$ cat src/rtl/ma_stage.sv
// ma_stage: memory-access pipeline stage between execute and write-back.
// Registers execute results, runs load/store transactions on a req/ack
// data-memory port, inserts bubbles and stalls upstream while a transaction
// is outstanding, and flags transactions that never get acknowledged.
//
// Ports:
//   clk, rst_n                      clock, asynchronous active-low reset
//   valid_EX, INS_EX, ALU_result_EX,
//   store_data_EX, WBA_EX           instruction and operands from execute
//   stall_MA                        upstream must hold while a transaction is open
//   mem_req, mem_we, mem_addr,
//   mem_wdata, mem_rdata, mem_ack   data-memory request/acknowledge port
//   WBA_MA, ALU_result, data,
//   INS_MA                          results to write-back
//   mem_err                         sticky timeout flag
//
// state   | meaning
// --------+------------------------------------------------------------
// ST_IDLE | no transaction open; accepts a new instruction from execute
// ST_WAIT | load/store request outstanding; stall upstream, emit bubbles
module ma_stage #(
   parameter int unsigned TIMEOUT = 16,
   parameter logic [15:0] NOP_INS = 16'hF000
) (
   input  logic        clk,
   input  logic        rst_n,
   input  logic        valid_EX,
   input  logic [15:0] INS_EX,
   input  logic [15:0] ALU_result_EX,
   input  logic [15:0] store_data_EX,
   input  logic [2:0]  WBA_EX,
   output logic        stall_MA,
   output logic        mem_req,
   output logic        mem_we,
   output logic [15:0] mem_addr,
   output logic [15:0] mem_wdata,
   input  logic [15:0] mem_rdata,
   input  logic        mem_ack,
   output logic [2:0]  WBA_MA,
   output logic [15:0] ALU_result,
   output logic [15:0] data,
   output logic [15:0] INS_MA,
   output logic        mem_err
);

   typedef enum logic {ST_IDLE, ST_WAIT} state_t;

   localparam logic [3:0]  OP_LOAD  = 4'b0111;
   localparam logic [3:0]  OP_STORE = 4'b1000;
   // Terminal count of the wait timer; abort fires when the count sits here
   // with no acknowledge.
   localparam logic [15:0] WAIT_TC  = 16'(TIMEOUT - 1);

   state_t      state, state_nxt;
   logic [15:0] wait_cnt;
   logic [15:0] ins_hold;
   logic [15:0] alu_hold;
   logic [2:0]  wba_hold;

   logic [3:0]  opcode;
   logic        is_mem_op;
   logic        accept_alu;
   logic        accept_mem;
   logic        ack_done;
   logic        time_out;

   assign opcode    = INS_EX[15:12];
   assign is_mem_op = (opcode == OP_LOAD) || (opcode == OP_STORE);
   assign stall_MA  = (state == ST_WAIT);

   always_ff @(posedge clk or negedge rst_n) begin
      if (!rst_n) begin
         state <= ST_IDLE;
      end else begin
         state <= state_nxt;
      end
   end

   always_comb begin
      state_nxt  = state;
      accept_alu = 1'b0;
      accept_mem = 1'b0;
      ack_done   = 1'b0;
      time_out   = 1'b0;
      case (state)
         ST_IDLE: begin
            if (valid_EX) begin
               if (is_mem_op) begin
                  accept_mem = 1'b1;
                  state_nxt  = ST_WAIT;
               end else begin
                  accept_alu = 1'b1;
               end
            end
         end
         ST_WAIT: begin
            // Acknowledge wins over a timeout landing on the same edge.
            if (mem_ack) begin
               ack_done  = 1'b1;
               state_nxt = ST_IDLE;
            end else if (wait_cnt == WAIT_TC) begin
               time_out  = 1'b1;
               state_nxt = ST_IDLE;
            end
         end
         default: state_nxt = ST_IDLE;
      endcase
   end

   always_ff @(posedge clk or negedge rst_n) begin
      if (!rst_n) begin
         wait_cnt <= 16'd0;
      end else if (accept_mem || ack_done || time_out) begin
         wait_cnt <= 16'd0;
      end else if (state == ST_WAIT) begin
         wait_cnt <= wait_cnt + 16'd1;
      end
   end

   // Request side: captured on acceptance, held stable until the
   // transaction closes.
   always_ff @(posedge clk or negedge rst_n) begin
      if (!rst_n) begin
         mem_req   <= 1'b0;
         mem_we    <= 1'b0;
         mem_addr  <= 16'd0;
         mem_wdata <= 16'd0;
         ins_hold  <= 16'd0;
         alu_hold  <= 16'd0;
         wba_hold  <= 3'd0;
      end else if (accept_mem) begin
         mem_req   <= 1'b1;
         mem_we    <= (opcode == OP_STORE);
         mem_addr  <= ALU_result_EX;
         mem_wdata <= store_data_EX;
         ins_hold  <= INS_EX;
         alu_hold  <= ALU_result_EX;
         wba_hold  <= WBA_EX;
      end else if (ack_done || time_out) begin
         mem_req   <= 1'b0;
      end
   end

   // Write-back side: a bubble every cycle unless something completes.
   always_ff @(posedge clk or negedge rst_n) begin
      if (!rst_n) begin
         INS_MA     <= NOP_INS;
         WBA_MA     <= 3'd0;
         ALU_result <= 16'd0;
         data       <= 16'd0;
      end else begin
         INS_MA <= NOP_INS;
         if (accept_alu) begin
            INS_MA     <= INS_EX;
            WBA_MA     <= WBA_EX;
            ALU_result <= ALU_result_EX;
         end else if (ack_done) begin
            INS_MA     <= ins_hold;
            WBA_MA     <= wba_hold;
            ALU_result <= alu_hold;
            if (!mem_we) begin
               data <= mem_rdata;
            end
         end
      end
   end

   always_ff @(posedge clk or negedge rst_n) begin
      if (!rst_n) begin
         mem_err <= 1'b0;
      end else if (time_out) begin
         mem_err <= 1'b1;
      end
   end

endmodule
$ cat config.mk
export PLATFORM = ihp-sg13g2
export DESIGN_NAME = ma_stage
export DESIGN_NICKNAME = d
export VERILOG_FILES = /design/src/rtl/ma_stage.sv
export SDC_FILE = /design/constraint.sdc
export NUM_CORES = 1
export LEC_CHECK = 0
export BUFFER_PORTS_ARGS = -buffer_cell sg13g2_buf_1
export CORE_MARGIN = 22
export CORE_UTILIZATION = 52
export DETAILED_ROUTE_END_ITERATION = 16
export PLACE_DENSITY = 0.81
export SETUP_SLACK_MARGIN = 0.05
export SYNTH_ARGS = -nofsm -noshare
export SYNTH_HDL_FRONTEND = slang
export SYNTH_SLANG_ARGS = --single-unit
export TNS_END_PERCENT = 5
$ cat constraint.sdc
create_clock -name clk -period 1.5 [get_ports clk]
set_clock_uncertainty 0.05 [all_clocks]
set_input_delay 0.075 -clock clk [delete_from_list [all_inputs] [get_ports clk]]
set_output_delay 0.075 -clock clk [all_outputs]
set_load 0.01 [all_outputs]
Word level (Yosys, flattened, before mapping)
Index checks and enable logic that the tools add are counted.

operators by class
  reduce and logical (&&, ||, !) cells = 8
  mux-type cells = 24
  add/subtract/negate cells = 1
  eq/ne operators = 3
  bitwise gates (word level) = 3

operators by type and width
  cell                   count
  $mux 16                6
  $add 16x1->16 const B  1
  $eq 16x4->1 const B    1
  $mux 1                 15
  $mux 3                 2
  $reduce_bool 2->1      3
  $eq 4x3->1 const B     1
  $eq 4x4->1 const B     1
  $logic_or 1x1->1       4
  $not 1->1              3
  $reduce_and 3->1       1
  $pmux 1 s2             1

word-level totals
  input bits = 71
  flip-flop bits (word level) = 122

Logic depth before layout (Yosys ltp)
Gate-level depths: netlist (run 1).

  word-level depth = 8
  depth in mapped cells = 8
  mapped depth without buffers = 5

Worst setup path after synthesis (run 1)
OpenSTA, ideal clock, no wires.

  path kind = register -> register
  start point = register wait_cnt[2]
  end point = register wait_cnt[13]
  cell stages (with the launch flop) = 8
  setup slack = 0.401 ns
  clock period less this slack = 1.099 ns
  library setup time = 0.122 ns
  data required time = 1.328 ns
  path buffers = 2
  data arrival time = 0.928 ns
  path through = dfrbpq_1 and4_1 buf_4 nand4_1 and2_1 buf_4 a22oi_1 o21ai_1

on the way
  cells in the longest elaborated chain, start to end = 6

ends and longest elaborated chain
  what                                                   RTL line  RTL
  from (decl)                                            55        logic [15:0] wait_cnt;
  from (signal assigned)                                 116       wait_cnt <= wait_cnt + 16'd1;
  branches (longest 6 deep; another with $add 16x1->16)  -

Several ways; the timed one is not identified. The select of a mux whose other input is x is not followed.
A chain may end at the register's enable or synchronous reset.

Worst setup path after layout (run 1)
  start point = register state, in the netlist stall_MA
  end point = register ALU_result[14]

on the way
  cells in the longest elaborated chain, start to end = 2

ends and longest elaborated chain
  what                                          RTL line  RTL
  from (decl)                                   54        state_t state, state_nxt;
  from (signal assigned)                        75        state <= state_nxt;
  $mux 1                                        85        case (state)
  $mux 16 or $reduce_bool 2->1 (tied branches)  -
  to (signal assigned)                          156       ALU_result <= ALU_result_EX;
  to (signal assigned)                          160       ALU_result <= alu_hold;
  to (decl)                                     40        output logic [15:0] ALU_result,

Parallel ways exist; a longest one is shown, timed or not.

==> results of run 1 <==
## cells in the final DEF, fill, tap and decap left out
cell type / count
sg13g2_and3_1: 2
sg13g2_nor3_2: 1
sg13g2_nand2b_1: 10
sg13g2_nand3_1: 8
sg13g2_o21ai_1: 34
sg13g2_nand2_2: 1
sg13g2_nor4_2: 1
sg13g2_buf_4: 33
sg13g2_a21o_1: 8
sg13g2_dfrbpq_1: 122
sg13g2_nand2_1: 9
sg13g2_nand4_1: 9
sg13g2_and2_1: 7
sg13g2_buf_2: 10
sg13g2_nor3_1: 2
sg13g2_and4_1: 2
sg13g2_xor2_1: 1
sg13g2_nor2b_1: 4
sg13g2_buf_8: 20
sg13g2_xnor2_1: 2
sg13g2_a22oi_1: 33
sg13g2_or2_1: 5
sg13g2_a21oi_1: 12
sg13g2_a21oi_2: 1
sg13g2_buf_1: 199
sg13g2_a221oi_1: 2
sg13g2_nor2_1: 8
sg13g2_inv_1: 55
sg13g2_nor4_1: 3
sg13g2_mux2_1: 63
sg13g2_nor2_2: 1
sg13g2_dlygate4sd3_1: 70
## metal layers
metal | track usage | vias to the layer above
Metal5 | 0 | -
Metal4 | 0.00232 | 2
Metal3 | 0.127 | 139
Metal2 | 0.259 | 2078
Metal1 | - | 2191
## repair_timing
action                                  in CTS  in global routing
gates resized for setup                      0                  1
hold buffers                                70                  0
hold endpoints to repair                   113                  0
endpoints found under the setup margin       0                  8
## state kept, by name (all words and copies together) (netlist names), 16 cells and up
name / cells
ALU_result: 16
INS_MA: 16
alu_hold: 16
data: 16
ins_hold: 16
mem_wdata: 16
wait_cnt: 16
## power by group through the flow
stage | clock network [mW] | logic, mW | registers [mW]
floorplan | 0 | 0.452 | 5.62
CTS | 2.56 | 1.21 | 5.52
global placement | 0 | 1.06 | 5.53
detailed placement | 0 | 1.09 | 5.55
global route | 2.73 | 1.34 | 5.57
finish | 2.55 | 1.21 | 5.53
## worst max path at each step
stage,startpoint,to
2_1_floorplan,wait_cnt[2],wait_cnt[13]
3_5_place_dp,wait_cnt[10],wait_cnt[6]
4_1_cts,wait_cnt[10],wait_cnt[6]
6_report,stall_MA,ALU_result[14]
5_1_grt,wait_cnt[4],wait_cnt[6]
3_3_place_gp,wait_cnt[10],wait_cnt[6]
## per-stage QoR
step,setup WS (ns),std cells,utilization,area [um2]
2_1_floorplan,0.401,423,-,9300
3_3_place_gp,0.159,613,0.604,10700
3_5_place_dp,0.124,613,0.604,10700
4_1_cts,0.0975,738,0.720,12700
5_1_grt,0.0883,738,0.720,12700
6_report,0.163,738,0.720,12700
## critical path: cells and delay by family (launching register included)
kind	cells	cell delay (ns)
flip-flops	1	0.25
AO/OA/AOI/OAI	2	0.18
buffers and inverters	3	0.57
AND/OR/NAND/NOR	1	0.16
## final cells by class
class,count,share of cell area
clock buffers,49,0.0674
clock inverters,6,0.00257
inverters,49,0.0210
multi-input cells,229,0.221
flip-flops and latches,122,0.470
repair buffers,283,0.218
## cells by family after synthesis
kind of cell	after synthesis	synth area share
flip-flops	122	0.642
AO/OA/AOI/OAI	90	0.0984
AND/OR/NAND/NOR	73	0.0747
buffers and inverters	72	0.0569
multiplexers	63	0.123
XOR/XNOR	3	0.00468
==> flow_results.org, run 1 <==
** GRT
- Final global-route overflow total :: 0
- Across every metal layer, demand over resource in global routing totals 0.0929.
- Entering global routing, the biggest net connects 17 pins.
- Vias in the first global route :: 4577
- First-pass GRT wire length :: 33.0 mm
- Antenna violations before repair :: 0

** STA
- Derived from the worst setup path, the maximum achievable clock frequency is 0.748 GHz.
- Measured against its own limit, the worst slew margin works out to 0.874.
- Number of setup violations in the final report :: 0
- Time the final worst path needs with I/O delays and setup :: 1.34 ns
- Period utilisation layout :: 0.891
- At the pin with the least slew margin, the transition time is 0.316 ns.
- Max-slew violation count :: 0
- Max-fanout violation count :: 1
- Summed over all failing endpoints, the final setup total negative slack is 0 ns.
- Setup repair after global routing left no endpoint under its margin.
- The number of hold violations in the final report is 0.
- Final Hold Slack :: 0.152 ns

** Synth
- Warnings, synthesis :: 1
- Of all cell types, the one taking the most synthesized area is sg13g2_dfrbpq_1.
- When the netlist entered floorplanning its net count stood at 494.
- Fraction of the yosys area taken by sequential cells :: 0.642
- Share of the synthesized area in the top cell type :: 0.642
- After synthesis the cells add up to 0.00930 mm2.
- Most area-consuming cells after synthesis :: sg13g2_dfrbpq_1 (64%), sg13g2_mux2_1 (12%), sg13g2_a22oi_1 (3.8%)
- Gate count after technology mapping :: 423
- Count of distinct cell types in the synthesized netlist :: 30
- The synthesized design contains 122 register bits.
- List of most frequent post-synthesis cells :: sg13g2_dfrbpq_1 (122), sg13g2_mux2_1 (63), sg13g2_inv_1 (49)
- The most used flip-flop cell after synthesis is sg13g2_dfrbpq_1.
- Averaged over all synthesized cells, the footprint is 22.0 um2.
- In the post-synthesis netlist, the cell with the most instances is sg13g2_dfrbpq_1.

** Run
- Max-Cap Viols :: 0

** CTS
- Worst-case clock buffer depth :: 3
- TritonCTS sink count :: 122
- Post-CTS timing repair inserted 0 buffers for setup.
- In this run, CTS created clock tree buffers numbering 49.
- Clock insertion delay at the later pin of the skew report :: 0.42 ns
- The H-tree was split into 5 levels.
- TritonCTS built the clock tree.
- CTS Root Cell :: sg13g2_buf_4
- Clock-pin slew was measured on the worst setup and hold paths at 0.04 ns.

** Power
- Of the total power, combinational logic draws 0.131.
- Leak :: 419 nW
- Cell internal pwr :: 7.49 mW
- Fraction of power consumed by the clock network :: 0.274
- Reg power frac :: 0.595
- Fraction of power spent switching nets :: 0.193
- For this design the ratio of total power to cell area is 731 mW/mm2.
- Overall power consumption :: 9.29 mW
- For this design the total switching power over the nets is 1.80 mW.
- Across the VDD grid, the largest voltage drop is 7170 uV.

** Critical path
- Critical path's most frequent cell :: sg13g2_buf_1
- STA classifies the critical path startpoint as a flop.
- End of the worst register-to-register path :: ALU_result[14]
- Count of cells along the worst register-to-register path :: 6
- The worst register-to-register path begins at stall_MA.
- Data required, critical path :: 1.72 ns
- Maximum fanout along the worst path :: 8
- Standard cell with the maximum stage delay on the critical path :: sg13g2_dfrbpq_1
- At the worst endpoint, the arrival time is 1.56 ns.
- Crit path largest cell delay :: 0.25 ns
- Ordered cell list for the critical path :: inv_1 > nor2_1 > buf_1 > buf_1 > a22oi_1 > o21ai_1
- The critical path is of the reg2reg type.
- Worst reg-to-reg setup slack :: 0.16 ns
- Crit end category :: flop

** Placed design
- Number of input and output port buffers inserted :: 157
- Routability-driven placement finished with a final weighted congestion of 0.573.
- Once detailed placement completed, the half-perimeter wirelength came to 15.0 mm.

** Drt
- For this run, design rule violations remaining after detail routing come to 0.
- Dividing the detail-routed wire length by the instance count gives 29.2 um.
- Routed Metal3 length :: 8.34 mm
- After detailed routing, the number of vias per cell comes to 5.98.
- The routed design has 21.5 mm of wire.
- Pre-antenna DRT Iters :: 4
- Metal2 wire length :: 12.4 mm
- Number of vias after detailed routing :: 4410
- Antenna violation net count after detailed routing :: 0
- Metal4 layer wire length in the routed design :: 817 um
- Starting DRC count in detailed routing :: 188

** Floorplanning
- The floorplan step defined a die boundary enclosing 0.0316 mm2.
- Top-Level Pins :: 158
- Die Width :: 178 um
- Die H :: 178 um
- For this configuration, the core starts out at a cell density of 0.527.
- The core region is 0.0177 mm2.
- In this run the core area contains 35 standard-cell rows.
- Tap cell count :: 0

** Worst hold path
- For hold timing, the worst endpoint is data[11].
- Counting instances, the worst hold path has a depth of 3.
- Startpoint of the most critical hold path :: mem_rdata[11]
- The path class of the tightest hold or removal check is in2reg.

** Outcome
- Status :: finished, violations left
- Violated checks :: max-fanout violations

** Final layout
- Filler cell count in the final layout :: 715
- Reg area :: 0.00598 mm2
- Fraction of final layout cells sized beyond drive strength 1 :: 0.0921
- Number of antenna repair diodes :: 0
- Area growth from synthesis to layout :: 36.6%
- The net count of the finished layout is 805.
- Combined area of the multi-input logic cells :: 0.00280 mm2
No activity file was read; power rests on OpenSTA's default activity.
==> run 2, diff against run 1 <==
--- a/config.mk
+++ b/config.mk
@@ -6,7 +6,6 @@
 export NUM_CORES = 1
 export LEC_CHECK = 0
 export BUFFER_PORTS_ARGS = -buffer_cell sg13g2_buf_1
-export CORE_MARGIN = 22
 export CORE_UTILIZATION = 52
 export DETAILED_ROUTE_END_ITERATION = 16
 export PLACE_DENSITY = 0.81
@@ -14,4 +13,3 @@
 export SYNTH_ARGS = -nofsm -noshare
 export SYNTH_HDL_FRONTEND = slang
 export SYNTH_SLANG_ARGS = --single-unit
-export TNS_END_PERCENT = 5
==> flow_results.org, run 2 (synthesized netlist as in run 1, its figures left out) <==
** Drt
- Starting DRC count in detailed routing :: 260
- Metal4 layer wire length in the routed design :: 770 um
- After detailed routing, the total wire length is 20.9 mm.
- Number of vias after detailed routing :: 4393
- After detailed routing, the average wire length per cell comes to 28.4 um.
- Pre-antenna DRT Iters :: 6
- DRC :: 0
- After detailed routing, the wire length on Metal2 is 11.9 mm.
- Using the TritonRoute via totals, the vias-per-cell ratio works out to 5.96.
- Routed Metal3 length :: 8.20 mm
- Antenna violation net count after detailed routing :: 0

** Run
- The tool flagged a number of max-cap violations equal to 0.

** Placed design
- Counting tap cells, the placed design contains a total of 610 instances.
- Global placer's final weighted congestion :: 0.551
- Half-perimeter wire length after placement :: 14.0 mm
- Buffers placed on the I/O ports in this run total 157.
- Once placement finished, the instance area stood at 0.0106 mm2.

** Power
- Fraction of power spent switching nets :: 0.197
- The analysis attributes to cell leakage a power of 420 nW.
- Reg power frac :: 0.593
- Across the VDD grid, the largest voltage drop is 12300 uV.
- Of the total power, the clock network draws 0.279.
- The internal power of the cells totals 7.49 mW.
- Share of power burned in combinational logic :: 0.127
- Net Sw Power :: 1.83 mW
- Power spread over the standard cell area amounts to 737 mW/mm2.

** Floorplanning
- Effective utilization at floorplan :: 0.527
- The floorplan step set the die height to 169 um.
- The initialized floorplan defines 35 standard-cell rows.
- The die covers 0.0285 mm2.
- Pin placement for this block handled 158 I/O pins.
- Tap cell count :: 0
- Measured along the x axis, the die boundary spans 169 um.
- Placeable core region :: 0.0177 mm2

** Final layout
- Summing all non-filler instances in the final layout gives an area of 0.0127 mm2.
- Area growth from synthesis to layout :: 36.0%
- Fill cells in the final layout number 719.
- Nets@finish :: 804
- Post-route non-filler standard cell count :: 737
- Fraction of final layout cells sized beyond drive strength 1 :: 0.0963
- Combined area of the multi-input logic cells :: 0.00281 mm2
- The library cell used most frequently in the layout, excluding fill and tap cells, is sg13g2_buf_1.
- Number of antenna repair diodes :: 0
- Reg area :: 0.00598 mm2
- Leaving out fill and tap cells, the most frequent cells in the layout are sg13g2_buf_1 (196), sg13g2_dfrbpq_1 (122), sg13g2_dlygate4sd3_1 (70).

** STA
- Setup violations remaining at the end of the flow were counted as 0.
- The number of max-fanout violations in the final report came to 1.
- At the pin with the least slew margin, the transition time is 0.334 ns.
- The max-slew violation total from the final report was 0.
- Post-Route Setup TNS :: 0 ns
- Final Hold Slack :: 0.0838 ns
- Time the final worst path needs with I/O delays and setup :: 1.37 ns
- Of the available clock period, the critical path in the final layout requires 0.915.
- Unrepaired setup endpoints after global routing :: no
- Relative max-transition margin :: 0.867
- Based on the critical path, the design can be clocked at up to 0.729 GHz.
- Final hold vios :: 0

** CTS
- Clock-pin slew was measured on the worst setup and hold paths at 0.04 ns.
- Worst-case clock buffer depth :: 3
- Clock insertion delay at the later pin of the skew report :: 0.42 ns
- TritonCTS built the clock tree.
- Number of H-tree levels :: 5
- Num CTS Buffers :: 49
- TritonCTS sink count :: 122
- The tree is rooted in a sg13g2_buf_4.

** GRT
- After global routing the overflow that remains totals 0.
- The via count of the first global-routing pass was 4478.
- Antenna violations before repair :: 0
- Pin count of the biggest net entering global routing :: 17
- The first global-routing pass estimated 32.2 mm of wire.
- In the global route stage, overall resource usage came out at 0.0996.

** Critical path
- At the worst endpoint, the required time is 1.72 ns.
- Worst reg-to-reg setup slack :: 0.13 ns
- In this run the critical register-to-register path is captured at ALU_result[5].
- Count of cells along the worst register-to-register path :: 5
- Reg-to-Reg Start :: stall_MA
- Of all nets on the critical path, the largest fanout is 8.
- For the worst setup path, the data arrival time is 1.60 ns.
- Type of origin of the critical path :: flop
- The worst setup path is captured at a flop.
- The critical path in this run is classified as reg2reg.

** Outcome
- The flow ran to the end, but the final reports show violations.
- The checks that failed: max-fanout violations.

** Worst hold path
- Type of the tightest min-delay check :: in2async
run 2: cell types whose count changed in the layout (fill, tap and decap cells not counted):
| cell | previous run | this run |
|---|---|---|
| sg13g2_buf_2 | 10 | 15 |
| sg13g2_buf_8 | 20 | 16 |
| sg13g2_buf_1 | 199 | 196 |
| sg13g2_and2_1 | 7 | 6 |
| sg13g2_and2_2 | 0 | 1 |
| sg13g2_buf_4 | 33 | 34 |
run 2: power groups by stage:
stage                     Combinational (mW)  Clock, mW  Sequential [mW]
after detailed placement                1.06          0             5.56
after global routing                    1.30       2.79             5.58
after global placement                  1.04          0             5.53
after CTS                               1.18       2.60             5.52
final                                   1.19       2.60             5.53
after floorplan                        0.452          0             5.62
run 2: worst max-delay path, cell delays in order, from the launching register on:
cell	delay (ns)
sg13g2_dfrbpq_1	0.25
sg13g2_inv_1	0.15
sg13g2_nor2_1	0.30
sg13g2_buf_1	0.26
sg13g2_a22oi_1	0.14
sg13g2_o21ai_1	0.08
run 2: routing by layer:
layer   global-route usage  vias up  share of wire
Metal1                   -     2201              -
Metal2               0.278     2062           0.57
Metal3               0.135      130           0.39
Metal4             0.00304        0          0.037
Metal5                   0        -              0
run 2: stage by stage:
stage | utilization | power [mW] | worst slack [ns]
finish | 0.717 | 9.32 | 0.128
CTS | 0.716 | 9.30 | 0.0757
global placement | 0.600 | 6.57 | 0.225
global route | 0.717 | 9.67 | 0.0617
detailed placement | 0.600 | 6.62 | 0.174
floorplan | - | 6.07 | 0.401
run 2: cell type report:
class                      count  area share
multi-input combinational    229       0.222
clock buffer                  49      0.0677
clock inverter                 6     0.00258
timing repair buffer         282       0.215
inverter                      49      0.0211
sequential                   122       0.472
run 2: worst max-delay path by stage:
| stage | start | endpoint | slack, ns | depth (start not counted) |
|---|---|---|---|---|
| after floorplan | wait_cnt[2] | wait_cnt[13] | 0.40 | 7 |
| after global placement | INS_EX[14] | INS_MA[0] | 0.23 | 8 |
| after detailed placement | INS_EX[14] | WBA_MA[0] | 0.17 | 7 |
| after CTS | INS_EX[14] | INS_MA[15] | 0.08 | 9 |
| after global routing | stall_MA | ALU_result[5] | 0.06 | 5 |
| final | stall_MA | ALU_result[5] | 0.13 | 5 |
run 2: timing repair:
action / CTS / global route
hold endpoints to repair: 109 / 0
setup endpoints to repair: 0 / 9
hold buffers: 70 / 0
gates resized for setup: 0 / 2
setup buffers: 0 / 2
==> run 3, diff against run 2 <==
--- a/config.mk
+++ b/config.mk
@@ -9,6 +9,7 @@
 export CORE_UTILIZATION = 52
 export DETAILED_ROUTE_END_ITERATION = 16
 export PLACE_DENSITY = 0.81
+export REMOVE_ABC_BUFFERS = 1
 export SETUP_SLACK_MARGIN = 0.05
 export SYNTH_ARGS = -nofsm -noshare
 export SYNTH_HDL_FRONTEND = slang
==> flow_results.org, run 3 (synthesized netlist as in run 1, its figures left out) <==
** Placed design
- Routability-driven placement finished with a final weighted congestion of 0.477.
- Port buffering added 157 buffers.
- Cell total after placement :: 614
- Half-perimeter wire length after placement :: 14.7 mm

** GRT
- Entering global routing, the biggest net connects 17 pins.
- Final global-route overflow total :: 0
- Total global-route track usage :: 0.102
- The via count of the first global-routing pass is 4561.
- The first global-routing pass estimated 32.9 mm of wire.
- Antenna violations before repair :: 0

** Floorplanning
- Row generation in the floorplan step produced 35 rows.
- 158 I/O pins were placed.
- Die H :: 169 um
- The region available for standard cell placement spans 0.0177 mm2.
- Measured along the x axis, the die boundary spans 169 um.
- Tap insertion was completed with 0 tapcells.
- The initial utilization of the core area, before any placement, comes to 0.527.
- Die ar. :: 0.0285 mm2

** Outcome
- The checks that failed: max-fanout violations.
- The run finished, with violations left.

** Final layout
- Most common cell after layout, fill and taps aside :: sg13g2_buf_1
- Nets@finish :: 808
- Number of antenna repair diodes :: 0
- The library cells used most frequently in the layout, excluding fill and tap cells, are sg13g2_buf_1 (206), sg13g2_dfrbpq_1 (122), sg13g2_dlygate4sd3_1 (72).
- Area growth from synthesis to layout :: 36.4%
- Post-route non-filler standard cell count :: 741
- Combined area of the multi-input logic cells :: 0.00280 mm2
- Filler cell count in the final layout :: 726
- The sequential cells in the finished layout cover a total of 0.00598 mm2.
- In the final layout, the share of cells above drive strength 1 is 0.0837.

** STA
- Setup repair after global routing left no endpoint under its margin.
- Measured against its own limit, the worst slew margin works out to 0.835.
- Period utilisation layout :: 0.904
- Setup violations remaining at the end of the flow were counted as 0.
- Final Hold Slack :: 0.0704 ns
- The number of hold violations in the final report was 0.
- The max-slew violation total from the final report is 0.
- The number of max-fanout violations in the final report came to 1.
- For this run, the top clock speed supported by timing is 0.738 GHz.
- Subtracting the final worst setup slack from the clock period gives 1.36 ns.
- Worst-Margin Slew :: 0.413 ns

** Power
- Leak :: 418 nW
- The worst-case IR drop observed on VDD is 4700 uV.
- Power per Cell Area :: 732 mW/mm2

** CTS
- Post-CTS Setup Inserts :: 0
- The clock passes through at most 3 buffers.
- In this run the number of H-tree levels came out at 5.
- In this run the clock root is driven by a sg13g2_buf_4.
- Counting every sink on the clock net gives 122.
- CTS tree :: done
- After clock tree synthesis, the clock-pin slew on the worst setup and hold paths is 0.04 ns.
- Clock insertion delay at the later pin of the skew report :: 0.43 ns
- Num CTS Buffers :: 49

** Critical path
- Worst Path Class, Setup :: in2reg
- Cell family with most CP delay :: buffers and inverters
- Crit path buffers/inverters :: 4
- For the worst setup path, the data arrival time is 1.60 ns.
- Crit end category :: flop
- Worst reg-to-reg setup slack :: 0.15 ns
- In this run the worst path has a maximum fanout of 8.
- Type of origin of the critical path :: input port
- Ordered cell list for the critical path :: dlygate4sd3_1 > buf_1 > and2_1 > a22oi_1 > and2_1 > buf_1 > buf_2 > a22oi_1 > o21ai_1
- Data on the critical path is required at its endpoint by 1.74 ns.
- Standard cell with the maximum stage delay on the critical path :: sg13g2_dlygate4sd3_1
- Crit path largest cell delay :: 0.38 ns

** Drt
- Drt wl/cell :: 29.2 um
- Pre-antenna DRT Iters :: 5
- The count of nets left with antenna violations once routing finished came out at 0.
- Vias per Instance :: 6.04
- After detailed routing, the number of remaining DRC violations is 0.
- Across all layers, the routed design uses 4474 vias.
- After detailed routing, the total wire length is 21.6 mm.
- Starting DRC count in detailed routing :: 224

** Worst hold path
- The path class of the tightest hold or removal check is in2async.

** Run
- Max-Cap Viols :: 0
[run 3: cell type report]
type	instances	area share
inverter	49	0.0210
multi-input combinational	229	0.221
clock buffer	49	0.0675
timing repair buffer	286	0.217
sequential	122	0.471
clock inverter	6	0.00257
[run 3: path summary, 6_finish.rpt]
check                      cells after the start              to    startpoint
max in group asynchronous                      3  ALU_result[14]         rst_n
min in group clk                               3         data[0]  mem_rdata[0]
hold reg to reg                                1      INS_MA[14]  ins_hold[14]
setup reg to reg                               5         mem_req  wait_cnt[10]
setup / recovery                               9       WBA_MA[1]    INS_EX[14]
hold / removal                                 2     alu_hold[0]         rst_n
[run 3: what timing repair did]
| action | 4_1_cts | 5_1_grt |
|---|---|---|
| endpoints found under the hold margin | 107 | 0 |
| gates resized for setup | 0 | 3 |
| setup endpoints to repair | 0 | 18 |
| hold buffers | 72 | 0 |
[run 3: per-stage QoR]
step	utilization	power, mW	setup TNS, ns	area (um2)	setup WS (ns)
after global placement	0.602	6.58	0	10600	0.169
after floorplan	-	6.04	-19.58	9040	-0.526
after global routing	0.719	9.65	0	12700	0.0524
after CTS	0.718	9.27	0	12700	0.0981
after detailed placement	0.602	6.64	0	10600	0.0729
final	0.719	9.30	0	12700	0.144
[run 3: layer usage]
metal / track usage / routed length (um)
Metal4: 0.00849 / 1220
Metal3: 0.133 / 8000
Metal5: 0 / 38
Metal2: 0.287 / 12400
[run 3: power breakdown]
part | switching, mW | internal, mW
registers | 0.264 | 5.28
logic | 0.573 | 0.626
clock network | 0.965 | 1.59
total | 1.80 | 7.49
